**src/rtl/v2_peak_detector.sv**
```systemverilog
// Pulse peak detector behind the v2 trapezoidal shaper: tracks each over-threshold
// pulse, reports amplitude/time/width over valid/ready, then applies a dead time.
module v2_peak_detector #(
    parameter int DATA_W    = 16,
    parameter int TS_W      = 32,
    parameter int WIDTH_W   = 8,
    parameter int MIN_WIDTH = 2,
    parameter int HOLDOFF   = 16,
    parameter int DROP_W    = 16
) (
    input  logic                     clk,
    input  logic                     reset,
    input  logic signed [DATA_W-1:0] filter_data,
    input  logic signed [DATA_W-1:0] threshold,
    input  logic                     peak_ready,
    output logic                     peak_valid,
    output logic signed [DATA_W-1:0] peak_amp,
    output logic [TS_W-1:0]          peak_time,
    output logic [WIDTH_W-1:0]       peak_width,
    output logic [DROP_W-1:0]        drop_cnt,
    output logic                     busy
);

    localparam int HOLD_W = $clog2(HOLDOFF + 2);
    localparam logic [WIDTH_W-1:0] MIN_WIDTH_L = WIDTH_W'(MIN_WIDTH);
    localparam logic [HOLD_W-1:0]  HOLD_LOAD   = HOLD_W'(HOLDOFF - 1);

    typedef enum logic [1:0] {IDLE, TRACK, REPORT, HOLD} state_t;

    state_t                    state_reg, state_next;
    logic signed [DATA_W-1:0]  sample_reg;
    logic                      above_q_reg;
    logic [TS_W-1:0]           ts_reg;
    logic signed [DATA_W-1:0]  max_reg, max_next;
    logic [TS_W-1:0]           max_time_reg, max_time_next;
    logic [WIDTH_W-1:0]        width_reg, width_next;
    logic                      valid_reg, valid_next;
    logic signed [DATA_W-1:0]  amp_reg, amp_next;
    logic [TS_W-1:0]           time_reg, time_next;
    logic [WIDTH_W-1:0]        pwidth_reg, pwidth_next;
    logic [HOLD_W-1:0]         hold_reg, hold_next;
    logic [DROP_W-1:0]         drop_reg, drop_next;

    logic above;
    logic rise;

    assign above = (sample_reg >= threshold);
    assign rise  = above & ~above_q_reg;

    // above_q resets high so a level already above threshold cannot trigger
    always_ff @(posedge clk or negedge reset) begin
        if (!reset) begin
            state_reg    <= IDLE;
            sample_reg   <= '0;
            above_q_reg  <= 1'b1;
            ts_reg       <= '0;
            max_reg      <= '0;
            max_time_reg <= '0;
            width_reg    <= '0;
            valid_reg    <= 1'b0;
            amp_reg      <= '0;
            time_reg     <= '0;
            pwidth_reg   <= '0;
            hold_reg     <= '0;
            drop_reg     <= '0;
        end else begin
            state_reg    <= state_next;
            sample_reg   <= filter_data;
            above_q_reg  <= above;
            ts_reg       <= ts_reg + TS_W'(1);
            max_reg      <= max_next;
            max_time_reg <= max_time_next;
            width_reg    <= width_next;
            valid_reg    <= valid_next;
            amp_reg      <= amp_next;
            time_reg     <= time_next;
            pwidth_reg   <= pwidth_next;
            hold_reg     <= hold_next;
            drop_reg     <= drop_next;
        end
    end

    always_comb begin
        state_next    = state_reg;
        max_next      = max_reg;
        max_time_next = max_time_reg;
        width_next    = width_reg;
        valid_next    = valid_reg;
        amp_next      = amp_reg;
        time_next     = time_reg;
        pwidth_next   = pwidth_reg;
        hold_next     = hold_reg;
        drop_next     = drop_reg;

        case (state_reg)
            IDLE: begin
                if (rise) begin
                    state_next    = TRACK;
                    max_next      = sample_reg;
                    max_time_next = ts_reg;
                    width_next    = WIDTH_W'(1);
                end
            end
            TRACK: begin
                if (above) begin
                    if (width_reg != '1) begin
                        width_next = width_reg + WIDTH_W'(1);
                    end
                    // strict compare keeps the earliest sample of a tied maximum
                    if (sample_reg > max_reg) begin
                        max_next      = sample_reg;
                        max_time_next = ts_reg;
                    end
                end else if (width_reg < MIN_WIDTH_L) begin
                    state_next = IDLE;
                end else begin
                    state_next  = REPORT;
                    valid_next  = 1'b1;
                    amp_next    = max_reg;
                    time_next   = max_time_reg;
                    pwidth_next = width_reg;
                end
            end
            REPORT: begin
                if (valid_reg && peak_ready) begin
                    valid_next = 1'b0;
                    if (HOLDOFF == 0) begin
                        state_next = IDLE;
                    end else begin
                        state_next = HOLD;
                        hold_next  = HOLD_LOAD;
                    end
                end
            end
            HOLD: begin
                if (hold_reg == '0) begin
                    state_next = IDLE;
                end else begin
                    hold_next = hold_reg - HOLD_W'(1);
                end
            end
            default: state_next = IDLE;
        endcase

        if ((state_reg == REPORT || state_reg == HOLD) && rise && drop_reg != '1) begin
            drop_next = drop_reg + DROP_W'(1);
        end
    end

    assign peak_valid = valid_reg;
    assign peak_amp   = amp_reg;
    assign peak_time  = time_reg;
    assign peak_width = pwidth_reg;
    assign drop_cnt   = drop_reg;
    assign busy       = (state_reg != IDLE);

endmodule
```
**config.mk**
```make
export PLATFORM = ihp-sg13g2
export DESIGN_NAME = v2_peak_detector
export DESIGN_NICKNAME = d
export VERILOG_FILES = /design/src/rtl/v2_peak_detector.sv
export SDC_FILE = /design/constraint.sdc
export NUM_CORES = 1
export LEC_CHECK = 0
export BUFFER_PORTS_ARGS = -buffer_cell sg13g2_buf_2
export CORE_MARGIN = 20
export CORE_UTILIZATION = 50
export DETAILED_ROUTE_END_ITERATION = 10
export PLACE_DENSITY = 0.76
export SETUP_SLACK_MARGIN = 0.4
export SLEW_MARGIN = 25
export SYNTH_ARGS = -nofsm -noshare
export SYNTH_HDL_FRONTEND = slang
export SYNTH_SLANG_ARGS = --single-unit
export TNS_END_PERCENT = 30
```
**constraint.sdc**
```tcl
create_clock -name clk -period 1.7 [get_ports clk]
set_input_delay 0.34 -clock clk [delete_from_list [all_inputs] [get_ports clk]]
set_output_delay 0.34 -clock clk [all_outputs]
set_load 0.1 [all_outputs]
```
==> metrics.yaml, run 1 <==
sta:
  tightest_slew_ns: 0.246
  finalMaxSlewViolations: 0
  hold_violations: 0
  rsz0062_at_grt: "yes"
  drv_fanout: 1
  setup_violations: 47
  period_share_pct: 108
  finalCriticalPeriod_ns: 1.84
  slew-limit-headroom_pct: 90.2
  max_freq_mhz: 543
  setup_slack_ns: -0.141
  finalClockSkew_ns: 0.00707
power_and_ir_drop:
  p_int_w: 0.0115
  p_sw_w: 0.00424
  clockPowerShare_pct: 26.4
  total_power_w: 0.0157
  power.leakage_nw: 792
  power.density_nw_per_um2: 855
  seqPwrFrac_pct: 47.2
  vdd.ir_drop.worst_v: 0.0105
  swShare_pct: 27.0
  combPwrFrac_pct: 26.4
detailed_routing:
  firstDrtPassIters: 4
  vias: 5728
  viasPerCell: 6.32
  wl_metal3_um: 11300
  drt_iter0_drc: 307
  wl_metal2_um: 14500
  route.detailed.drc: 0
  drtAntennaViolNets: 0
  metal4WireLength_um: 871
  wl_per_cell_um: 29.4
  routed_wl_um: 26600
synthesis:
  synth_area_um2: 14800
  ys_seq_area_share_pct: 61.3
  muxShareOfSynthArea_pct: 12.0
  synthSimpleGateAreaFrac_pct: 13.0
  ys.flop_type: "dfrbpq_1"
  synth.net_count: 699
  ys_types: 36
  yosys.area_share.xor_xnor_pct: 5.31
  synth_comb_area_leader: "simple AND/OR/NAND/NOR gates"
  synth_compound_area_share_pct: 4.13
  synth.avg_cell_area_um2: 22.3
  synth_cells: 664
  ys_warn_count: 1
  ys_ff_latch: 185
placement:
  numPortBuffers: 108
  dp_hpwl_um: 20200
  dpl.cell_count: 840
  gp_congestion: 0.520
clocking:
  clock-sinks: 185
  cts_hold_buffers: 0
  cts-buffers-inserted: 49
  clock-root-buffer: "buf_8"
  clock_path_buffers: 3
  cts_max_level: 5
  worstSkewPairLatency_ns: 0.37
  cts_tree: "built"
  clk_pin_slew_ns: 0.03
status:
  status: "finished, violations left"
  violations: "max-fanout violations, negative setup slack"
die:
  tap_cells: 0
  io_pins: 109
  fp.coreArea_um2: 28500
  chipWidth_um: 212
  row_count: 44
  initial_core_util_pct: 51.8
  die_area_um2: 44900
  die_height_um: 212
cells_and_area:
  fillers: 1288
  nets: 934
  diodes: 0
  fin_cells: 906
  layout-drive-gt1-share_pct: 28.1
  areaGrowthSynthToFinish_pct: 24.3
grt:
  grt_pass1_vias: 6050
  global_route.usage.total_pct: 8.01
  grt_max_degree: 17
  overflow: 0
  grt_antenna_before_repair: 0
  grt_pass1_wl_um: 41700
worst_setup_path:
  worstPathArrival_ns: 2.09
  required_ns: 1.95
  critPathLaunchType: "flop"
  cp_max_fo: 7
  path_class: "flop to flop"
  setup.worst_path.end_class: "flop"
hold_path:
  hold_path.class: "primary input to flop"
flow_run:
  cap_violations: 0
## what timing repair did
action,CTS,global route
pin swaps,14,16
gates resized for setup,42,32
cloned,0,0
setup buffers,8,0
endpoints found under the setup margin,150,154
## synthesized netlist by cell type, drive strengths merged (5+ instances only)
cell type  instances  area (µm²)
buf               32         492
inv               23         127
xnor2             42         610
nor2b             16         145
a221oi             6        87.1
mux2              98        1780
and2              10        90.7
nand4             20         218
nand2b            36         332
nor4               5        65.3
a21oi             16         145
dfrbpq           185        9060
o21ai             34         308
nor2              25         196
nor3               6        61.7
and3               6        76.2
nand2             44         323
xor2              12         174
nand3             34         308
## power by group through the flow
stage	combinational (W)	sequential [W]	clock (W)
2_1_floorplan	0.00170	0.00858	0
3_3_place_gp	0.00370	0.00741	0
3_5_place_dp	0.00377	0.00744	0
4_1_cts	0.00407	0.00741	0.00418
5_1_grt	0.00437	0.00750	0.00436
6_report	0.00414	0.00741	0.00414
## layout make-up
type / instances / area (µm²) / share of cell area [%]
inverter: 23 / 132 / 0.721
clock buffer: 51 / 1520 / 8.27
clock inverter: 7 / 38.1 / 0.208
sequential: 185 / 9100 / 49.6
multi-input combinational: 424 / 5170 / 28.2
timing repair buffer: 216 / 2400 / 13.1
## metal layers
| layer | part of all wire, % | global-route usage, % |
|---|---|---|
| Metal4 | 3.3 | 0.355 |
| Metal5 | 0 | 0 |
| Metal3 | 42 | 12.3 |
| Metal2 | 54 | 20.3 |
## cell families after synthesis
logic type / Yosys count
AND/OR/NAND/NOR: 210
flip-flops: 185
multiplexers: 98
AO/OA/AOI/OAI: 62
buffers and inverters: 55
XOR/XNOR: 54
## critical path: stages, from the launching register on
cell and delay (ns):
dfrbpq_2 0.19, xnor2_1 0.12, nand3_1 0.19, nor4_2 0.19
buf_2 0.13, a221oi_1 0.07, o21ai_1 0.12, nand4_1 0.15
nand4_1 0.08, buf_2 0.13, buf_16 0.11, buf_16 0.08
mux2_1 0.16
## per-stage QoR
step	hold slack (ns)	utilization (%)	TNS [ns]	setup WS (ns)	instance area, µm²
after floorplan	0.260	-	0	0.0681	14800
after global placement	0.274	57.1	-11.31	-0.155	16300
after detailed placement	0.275	57.1	-17.35	-0.263	16300
after CTS	0.0333	63.9	0	0.000526	18200
after global routing	0.0233	64.4	-12.51	-0.250	18400
final	0.0566	64.4	-5.87	-0.141	18400
## cell usage in the layout, fill, tap and decap left out, types with 12 or more instances in the layout
master and n:
a21oi_1 14, xnor2_1 42, buf_2 122, buf_8 53, nand3_1 34, nand2b_1 34, dfrbpq_2 20, buf_16 22
nand2_1 38, buf_1 62, o21ai_1 34, xor2_1 12, dfrbpq_1 165, nor2b_1 16, inv_1 26, mux2_1 98
nand4_1 20, nor2_1 19
## final timing paths
kind | startpoint | to | slack (ns) | depth (start not counted)
min | filter_data[2] | sample_reg[2]$_DFF_PN0_ | 0.06 | 1
max in group asynchronous | reset | peak_time[4]$_DFFE_PN0P_ | 0.93 | 4
min reg2reg | drop_cnt[4]$_DFFE_PN0P_ | drop_cnt[4]$_DFFE_PN0P_ | 0.28 | 1
max | max_reg[0]$_DFFE_PN0P_ | max_time_reg[25]$_DFFE_PN0P_ | -0.14 | 12
max reg2reg | max_reg[0]$_DFFE_PN0P_ | max_time_reg[25]$_DFFE_PN0P_ | -0.14 | 12
min in group asynchronous | reset | sample_reg[12]$_DFF_PN0_ | 0.26 | 1
No activity file was read; power rests on OpenSTA's default activity.
==> inputs of run 2 (changes only) <==
PLACE_DENSITY = 0.83   (was 0.76)
==> metrics.yaml, run 2 (synthesized netlist as in run 1, its figures left out) <==
status:
  status: "finished, violations left"  # unchanged
  violations: "max-fanout violations, negative setup slack"  # unchanged
power_and_ir_drop:
  power.leakage_nw: 802  # was 792 nW
  vdd.ir_drop.worst_v: 0.0112  # was 0.0105 V
  power.density_nw_per_um2: 853  # was 855 nW/µm²
detailed_routing:
  drt_iter0_drc: 220  # was 307
  route.detailed.drc: 0  # unchanged
  drtAntennaViolNets: 0  # unchanged
  firstDrtPassIters: 4  # unchanged
  routed_wl_um: 26800  # was 26600 µm
  vias: 5628  # was 5728
  wl_per_cell_um: 29.4  # about the same
  viasPerCell: 6.18  # was 6.32
placement:
  dp_slack_ns: -0.182  # was -0.263 ns
  gp_congestion: 0.522  # was 0.520
  dpl.cell_count: 835  # was 840
  numPortBuffers: 108  # unchanged
  dp_hpwl_um: 19300  # was 20200 µm
die:
  die_area_um2: 44900  # unchanged
  die_height_um: 212  # unchanged
  initial_core_util_pct: 51.8  # unchanged
  chipWidth_um: 212  # unchanged
  tap_cells: 0  # unchanged
  io_pins: 109  # unchanged
  fp.coreArea_um2: 28500  # unchanged
  row_count: 44  # unchanged
grt:
  grt_antenna_before_repair: 0  # unchanged
  global_route.usage.total_pct: 7.77  # was 8.01%
  grt_pass1_wl_um: 40100  # was 41700 µm
  overflow: 0  # unchanged
  grt_max_degree: 17  # unchanged
  grt_pass1_vias: 5842  # was 6050
cells_and_area:
  fillers: 1241  # was 1288
  fin_cells: 911  # was 906
  mostFrequentLayoutCell: "dfrbpq_1"  # unchanged
  layout-drive-gt1-share_pct: 27.6  # was 28.1%
  diodes: 0  # unchanged
  layout_common_cells: "dfrbpq_1 (161), buf_2 (127), mux2_1 (98)"  # was dfrbpq_1 (165), buf_2 (122), mux2_1 (98)
  nets: 940  # was 934
  areaGrowthSynthToFinish_pct: 24.4  # was 24.3%
clocking:
  clock-root-buffer: "buf_8"  # unchanged
  worstSkewPairLatency_ns: 0.37  # about the same
  clock_path_buffers: 3  # unchanged
  cts-buffers-inserted: 49  # unchanged
  cts_hold_buffers: 0  # unchanged
  clock-sinks: 185  # unchanged
  cts_max_level: 5  # unchanged
  cts_tree: "built"  # unchanged
  clk_pin_slew_ns: 0.03  # about the same
worst_setup_path:
  timing.rr.end: "max_reg[3]$_DFFE_PN0P_"  # was max_time_reg[25]$_DFFE_PN0P_
  critPathLaunchType: "flop"  # unchanged
  reg2reg_from: "max_reg[8]$_DFFE_PN0P_"  # was max_reg[0]$_DFFE_PN0P_
  path_class: "flop to flop"  # unchanged
  cp_max_fo: 7  # unchanged
  worstPathArrival_ns: 1.96  # was 2.09 ns
  setup.worst_path.end_class: "flop"  # unchanged
  ff2ff_path_depth: 12  # unchanged
  required_ns: 1.95  # about the same
  setup.reg_to_reg.worst_slack_ns: -0.01  # was -0.14 ns
hold_path:
  hold_path.class: "primary input to flop"  # unchanged
  hold_end: "sample_reg[13]$_DFF_PN0_"  # was sample_reg[2]$_DFF_PN0_
  hp-start: "filter_data[13]"  # was filter_data[2]
  whs_path_depth: 1  # unchanged
sta:
  finalCriticalPeriod_ns: 1.71  # was 1.84 ns
  finalMaxSlewViolations: 0  # unchanged
  setup_violations: 10  # was 47
  hold_violations: 0  # unchanged
  slew-limit-headroom_pct: 88.5  # was 90.2%
  tightest_slew_ns: 0.289  # was 0.246 ns
  fin_setup_tns_ns: -0.0480  # was -5.87 ns
  rsz0062_at_grt: "yes"  # unchanged
  hold_ws_ns: 0.0550  # was 0.0566 ns
  drv_fanout: 1  # unchanged
  period_share_pct: 101  # was 108%
  max_freq_mhz: 585  # was 543 MHz
  finalClockSkew_ns: 0.00513  # was 0.00707 ns
  setup_slack_ns: -0.0106  # was -0.141 ns
flow_run:
  cap_violations: 0  # unchanged
## run 2: worst max-delay path, cell delays in order (launching register included)
cell	delay [ns]
dfrbpq_2	0.19
xnor2_1	0.10
nand4_1	0.19
nor4_2	0.13
buf_2	0.12
a221oi_1	0.07
o21ai_1	0.12
nand4_1	0.13
nand4_1	0.07
buf_2	0.13
buf_16	0.11
buf_16	0.08
mux2_1	0.16
## run 2: area by class of cell
type | count | area, µm² | share of cell area (%)
repair buffers | 222 | 2440 | 13.3
clock buffers | 50 | 1510 | 8.23
clock inverters | 7 | 38.1 | 0.207
flip-flops and latches | 185 | 9110 | 49.6
inverters | 23 | 127 | 0.691
multi-input cells | 424 | 5150 | 28.0
## run 2: power breakdown
part | total (W) | internal, W | switching [W]
Combinational | 0.00414 | 0.00167 | 0.00247
Sequential | 0.00739 | 0.00698 | 0.000414
Clock | 0.00414 | 0.00281 | 0.00133
## run 2: how the worst max path moves through the flow
| stage | start | to | slack (ns) | depth (start not counted) |
|---|---|---|---|---|
| 2_1_floorplan | threshold[13] | max_reg[3]$_DFFE_PN0P_ | 0.07 | 11 |
| 3_3_place_gp | threshold[6] | max_time_reg[7]$_DFFE_PN0P_ | -0.11 | 11 |
| 3_5_place_dp | threshold[6] | max_time_reg[20]$_DFFE_PN0P_ | -0.18 | 11 |
| 4_1_cts | sample_reg[13]$_DFF_PN0_ | max_reg[3]$_DFFE_PN0P_ | 0.02 | 10 |
| 5_1_grt | sample_reg[13]$_DFF_PN0_ | drop_cnt[9]$_DFFE_PN0P_ | -0.14 | 10 |
| 6_report | max_reg[8]$_DFFE_PN0P_ | max_reg[3]$_DFFE_PN0P_ | -0.01 | 12 |
## run 2: layer usage
metal | vias to the layer above | routed length (µm) | track usage (%)
Metal1 | 2928 | - | -
Metal2 | 2597 | 14700 | 19.0
Metal3 | 103 | 11600 | 12.7
Metal4 | 0 | 500 | 0.0395
Metal5 | - | 0 | 0
## run 2: what timing repair did
item	in CTS	in global routing
pin swaps	13	25
setup endpoints to repair	148	150
resized for setup	25	57
setup buffers	8	11
## run 2: per-stage QoR
stage | power (W) | util, % | instance area [µm²]
3_5_place_dp | 0.0111 | 56.5 | 16100
4_1_cts | 0.0154 | 62.7 | 17900
3_3_place_gp | 0.0110 | 56.5 | 16100
2_1_floorplan | 0.0103 | - | 14800
5_1_grt | 0.0162 | 64.5 | 18400
6_report | 0.0157 | 64.5 | 18400
==> inputs of run 3 (changes only) <==
ABC_AREA = 1   (was default)
==> metrics.yaml, run 3 <==
status:
  status: "finished, violations left"  # unchanged
  violations: "max-fanout violations, negative setup slack"  # unchanged
clocking:
  cts_hold_buffers: 0  # unchanged
  clk_pin_slew_ns: 0.03  # about the same
  worstSkewPairLatency_ns: 0.38  # was 0.37 ns
  clock_path_buffers: 3  # unchanged
  cts_max_level: 5  # unchanged
  clock-sinks: 185  # unchanged
  cts-buffers-inserted: 49  # unchanged
  cts_tree: "built"  # unchanged
  clock-root-buffer: "buf_8"  # unchanged
sta:
  rsz0062_at_grt: "yes"  # unchanged
  finalClockSkew_ns: 0.00910  # was 0.00513 ns
  period_share_pct: 126  # was 101%
  tightest_slew_ns: 0.278  # was 0.289 ns
  finalMaxSlewViolations: 0  # unchanged
  finalCriticalPeriod_ns: 2.14  # was 1.71 ns
  slew-limit-headroom_pct: 88.9  # was 88.5%
  drv_fanout: 1  # unchanged
  max_freq_mhz: 467  # was 585 MHz
  hold_violations: 0  # unchanged
  setup_slack_ns: -0.443  # was -0.0106 ns
  setup_violations: 115  # was 10
cells_and_area:
  fin_area_um2: 19500  # was 18400 µm²
  layout_common_cells: "dfrbpq_1 (172), buf_2 (129), buf_1 (121)"  # was dfrbpq_1 (161), buf_2 (127), mux2_1 (98)
  fin_util_pct: 71.3  # was 64.5%
  mostFrequentLayoutCell: "dfrbpq_1"  # unchanged
  fillers: 1135  # was 1241
  regArea_um2: 9090  # was 9110 µm²
  areaGrowthSynthToFinish_pct: 37.1  # was 24.4%
  diodes: 0  # unchanged
  nets: 1137  # was 940
  multi_input_area_um2: 4600  # was 5150 µm²
  layout-drive-gt1-share_pct: 27.9  # was 27.6%
synthesis:
  ys_warn_count: 1  # unchanged
  ys_seq_area_share_pct: 63.6  # was 61.3%
  synth_area_um2: 14300  # was 14800 µm²
  synth.avg_cell_area_um2: 18.2  # was 22.3 µm²
  synthSimpleGateAreaFrac_pct: 14.2  # was 13.0%
  synth_top_area_cell: "dfrbpq_1"  # unchanged
  synth_comb_area_leader: "simple AND/OR/NAND/NOR gates"  # unchanged
  synth_compound_area_share_pct: 9.68  # was 4.13%
  synth.net_count: 817  # was 699
  synthTopCellsByCount: "dfrbpq_1 (185), nand2_1 (119), inv_1 (112)"  # was dfrbpq_1 (185), mux2_1 (98), nand2_1 (43)
  muxShareOfSynthArea_pct: 3.69  # was 12.0%
  yosysMostFrequentCell: "dfrbpq_1"  # unchanged
  yosys.area_share.xor_xnor_pct: 3.06  # was 5.31%
  synth_cells: 782  # was 664
  yosysTopAreaCellShare_pct: 63.6  # was 61.3%
  ys_ff_latch: 185  # unchanged
  synth_area_leaders: "dfrbpq_1 (64%), nand2_1 (6.1%), o21ai_1 (6.0%)"  # was dfrbpq_1 (61%), mux2_1 (12%), xnor2_1 (4.1%)
  ys.flop_type: "dfrbpq_1"  # unchanged
  ys_types: 25  # was 36
power_and_ir_drop:
  p_sw_w: 0.00529  # was 0.00422 W
  clockPowerShare_pct: 22.9  # was 26.4%
  swShare_pct: 28.9  # was 26.9%
  seqPwrFrac_pct: 41.0  # was 47.1%
  combPwrFrac_pct: 36.1  # was 26.4%
  p_int_w: 0.0130  # was 0.0115 W
  power.leakage_nw: 675  # was 802 nW
  power.density_nw_per_um2: 938  # was 853 nW/µm²
  vdd.ir_drop.worst_v: 0.0110  # was 0.0112 V
worst_setup_path:
  critPathLaunchType: "flop"  # unchanged
  ff2ff_path_depth: 15  # was 12
  setup.reg_to_reg.worst_slack_ns: -0.44  # was -0.01 ns
  setup.worst_path.end_class: "flop"  # unchanged
  cp_max_fo: 7  # unchanged
  timing.rr.end: "ts_reg[30]$_DFF_PN0_"  # was max_reg[3]$_DFFE_PN0P_
  worstPathArrival_ns: 2.40  # was 1.96 ns
  reg2reg_from: "ts_reg[2]$_DFF_PN0_"  # was max_reg[8]$_DFFE_PN0P_
  required_ns: 1.96  # was 1.95 ns
  path_class: "flop to flop"  # unchanged
placement:
  dp_hpwl_um: 19200  # was 19300 µm
  dpl-instance-area_um2: 16600  # was 16100 µm²
  gp_congestion: 0.556  # was 0.522
  numPortBuffers: 108  # unchanged
hold_path:
  hold_end: "sample_reg[8]$_DFF_PN0_"  # was sample_reg[13]$_DFF_PN0_
  whs_path_depth: 1  # unchanged
  hp-start: "filter_data[8]"  # was filter_data[13]
  hold_path.class: "primary input to flop"  # unchanged
detailed_routing:
  drt_iter0_drc: 297  # was 220
  firstDrtPassIters: 4  # unchanged
  route.detailed.drc: 0  # unchanged
  vias: 6513  # was 5628
  wl_per_cell_um: 25.4  # was 29.4 µm
  drtAntennaViolNets: 0  # unchanged
  metal4WireLength_um: 963  # was 500 µm
  wl_metal3_um: 11900  # was 11600 µm
  wl_metal2_um: 15400  # was 14700 µm
  viasPerCell: 5.87  # was 6.18
  routed_wl_um: 28200  # was 26800 µm
die:
  initial_core_util_pct: 52.0  # was 51.8%
  io_pins: 109  # unchanged
  die_area_um2: 43600  # was 44900 µm²
  chipWidth_um: 209  # was 212 µm
  tap_cells: 0  # unchanged
  row_count: 43  # was 44
  die_height_um: 209  # was 212 µm
  fp.coreArea_um2: 27400  # was 28500 µm²
grt:
  grt_pass1_wl_um: 43800  # was 40100 µm
  grt_max_degree: 17  # unchanged
  overflow: 0  # unchanged
  grt_pass1_vias: 6635  # was 5842
  global_route.usage.total_pct: 8.47  # was 7.77%
  grt_antenna_before_repair: 0  # unchanged
flow_run:
  cap_violations: 0  # unchanged
==> run 3: changes by cell type in the layout (fill, tap and decap cells not counted), moves of 16 or more <==
cell      delta
inv_1       +84
mux2_1      -69
o21ai_1     +60
buf_1       +53
nand2_1     +50
nand2b_1    -27
nand2_2     +25
nor2_1      +23
nand3_1     -17
buf_16      +16
==> run 3: how the worst max path moves through the flow <==
stage / from / slack (ns) / to / cells past startpoint
4_1_cts: ts_reg[2]$_DFF_PN0_ / -0.35 / ts_reg[30]$_DFF_PN0_ / 13
5_1_grt: ts_reg[2]$_DFF_PN0_ / -0.62 / ts_reg[30]$_DFF_PN0_ / 15
6_report: ts_reg[2]$_DFF_PN0_ / -0.44 / ts_reg[30]$_DFF_PN0_ / 15
3_3_place_gp: threshold[14] / -0.29 / max_reg[14]$_DFFE_PN0P_ / 15
2_1_floorplan: ts_reg[1]$_DFF_PN0_ / -0.60 / ts_reg[29]$_DFF_PN0_ / 13
3_5_place_dp: threshold[0] / -0.37 / max_reg[0]$_DFFE_PN0P_ / 22
==> run 3: timing repair <==
| item | 4_1_cts | 5_1_grt |
|---|---|---|
| setup buffers | 16 | 7 |
| endpoints found under the setup margin | 149 | 157 |
| pin swaps | 28 | 27 |
| gates resized for setup | 104 | 29 |
==> run 3: metrics by stage <==
stage	hold slack, ns	cells	total power, W	worst slack, ns	setup TNS (ns)
after CTS	0.0349	1102	0.0179	-0.351	-12.18
after global placement	0.271	1028	0.0120	-0.291	-29.46
after floorplan	0.254	782	0.0107	-0.603	-12.15
after detailed placement	0.274	1028	0.0121	-0.375	-36.78
after global routing	0.0177	1109	0.0190	-0.616	-36.56
final	0.0506	1109	0.0183	-0.443	-21.60
==> run 3: cells by family (layout without fill, tap and decap cells) <==
logic type      after synthesis  after routing
mux                          29             29
buf+inv                     140            467
simple gates                252            252
flops                       185            185
compound gates              146            146
xor+xnor                     30             30
==> run 3: area by class of cell <==
| cell class | instances | share of cell area, % |
|---|---|---|
| Sequential cell | 185 | 46.5 |
| Clock inverter | 7 | 0.195 |
| Clock buffer | 51 | 7.78 |
| Inverter | 112 | 3.27 |
| Timing Repair Buffer | 297 | 18.7 |
| Multi-Input combinational cell | 457 | 23.5 |
==> run 3: worst max-delay path, stage by stage (launching register included) <==
cell,delay (ns)
dfrbpq_1,0.18
nand3_1,0.12
nor3_2,0.12
nand4_1,0.19
nor3_2,0.12
nand4_1,0.12
buf_2,0.11
nor3_2,0.09
nand4_1,0.18
nor3_2,0.14
nand4_1,0.13
buf_2,0.11
nor3_2,0.19
nand3_1,0.14
nand2_1,0.06
nand2_1,0.04
==> run 3: power by group through the flow <==
stage	Clock (W)	Combinational, W	Sequential [W]
global placement	0	0.00449	0.00750
floorplan	0	0.00192	0.00878
finish	0.00419	0.00661	0.00751
global route	0.00441	0.00698	0.00758
CTS	0.00420	0.00618	0.00749
detailed placement	0	0.00461	0.00752
==> run 3: routing by layer <==
layer,track usage (%),part of all wire [%],vias up
Metal5,0,0.050,-
Metal3,13.3,42,180
Metal4,0.161,3.4,2
Metal2,21.3,55,2990
Metal1,-,-,3341
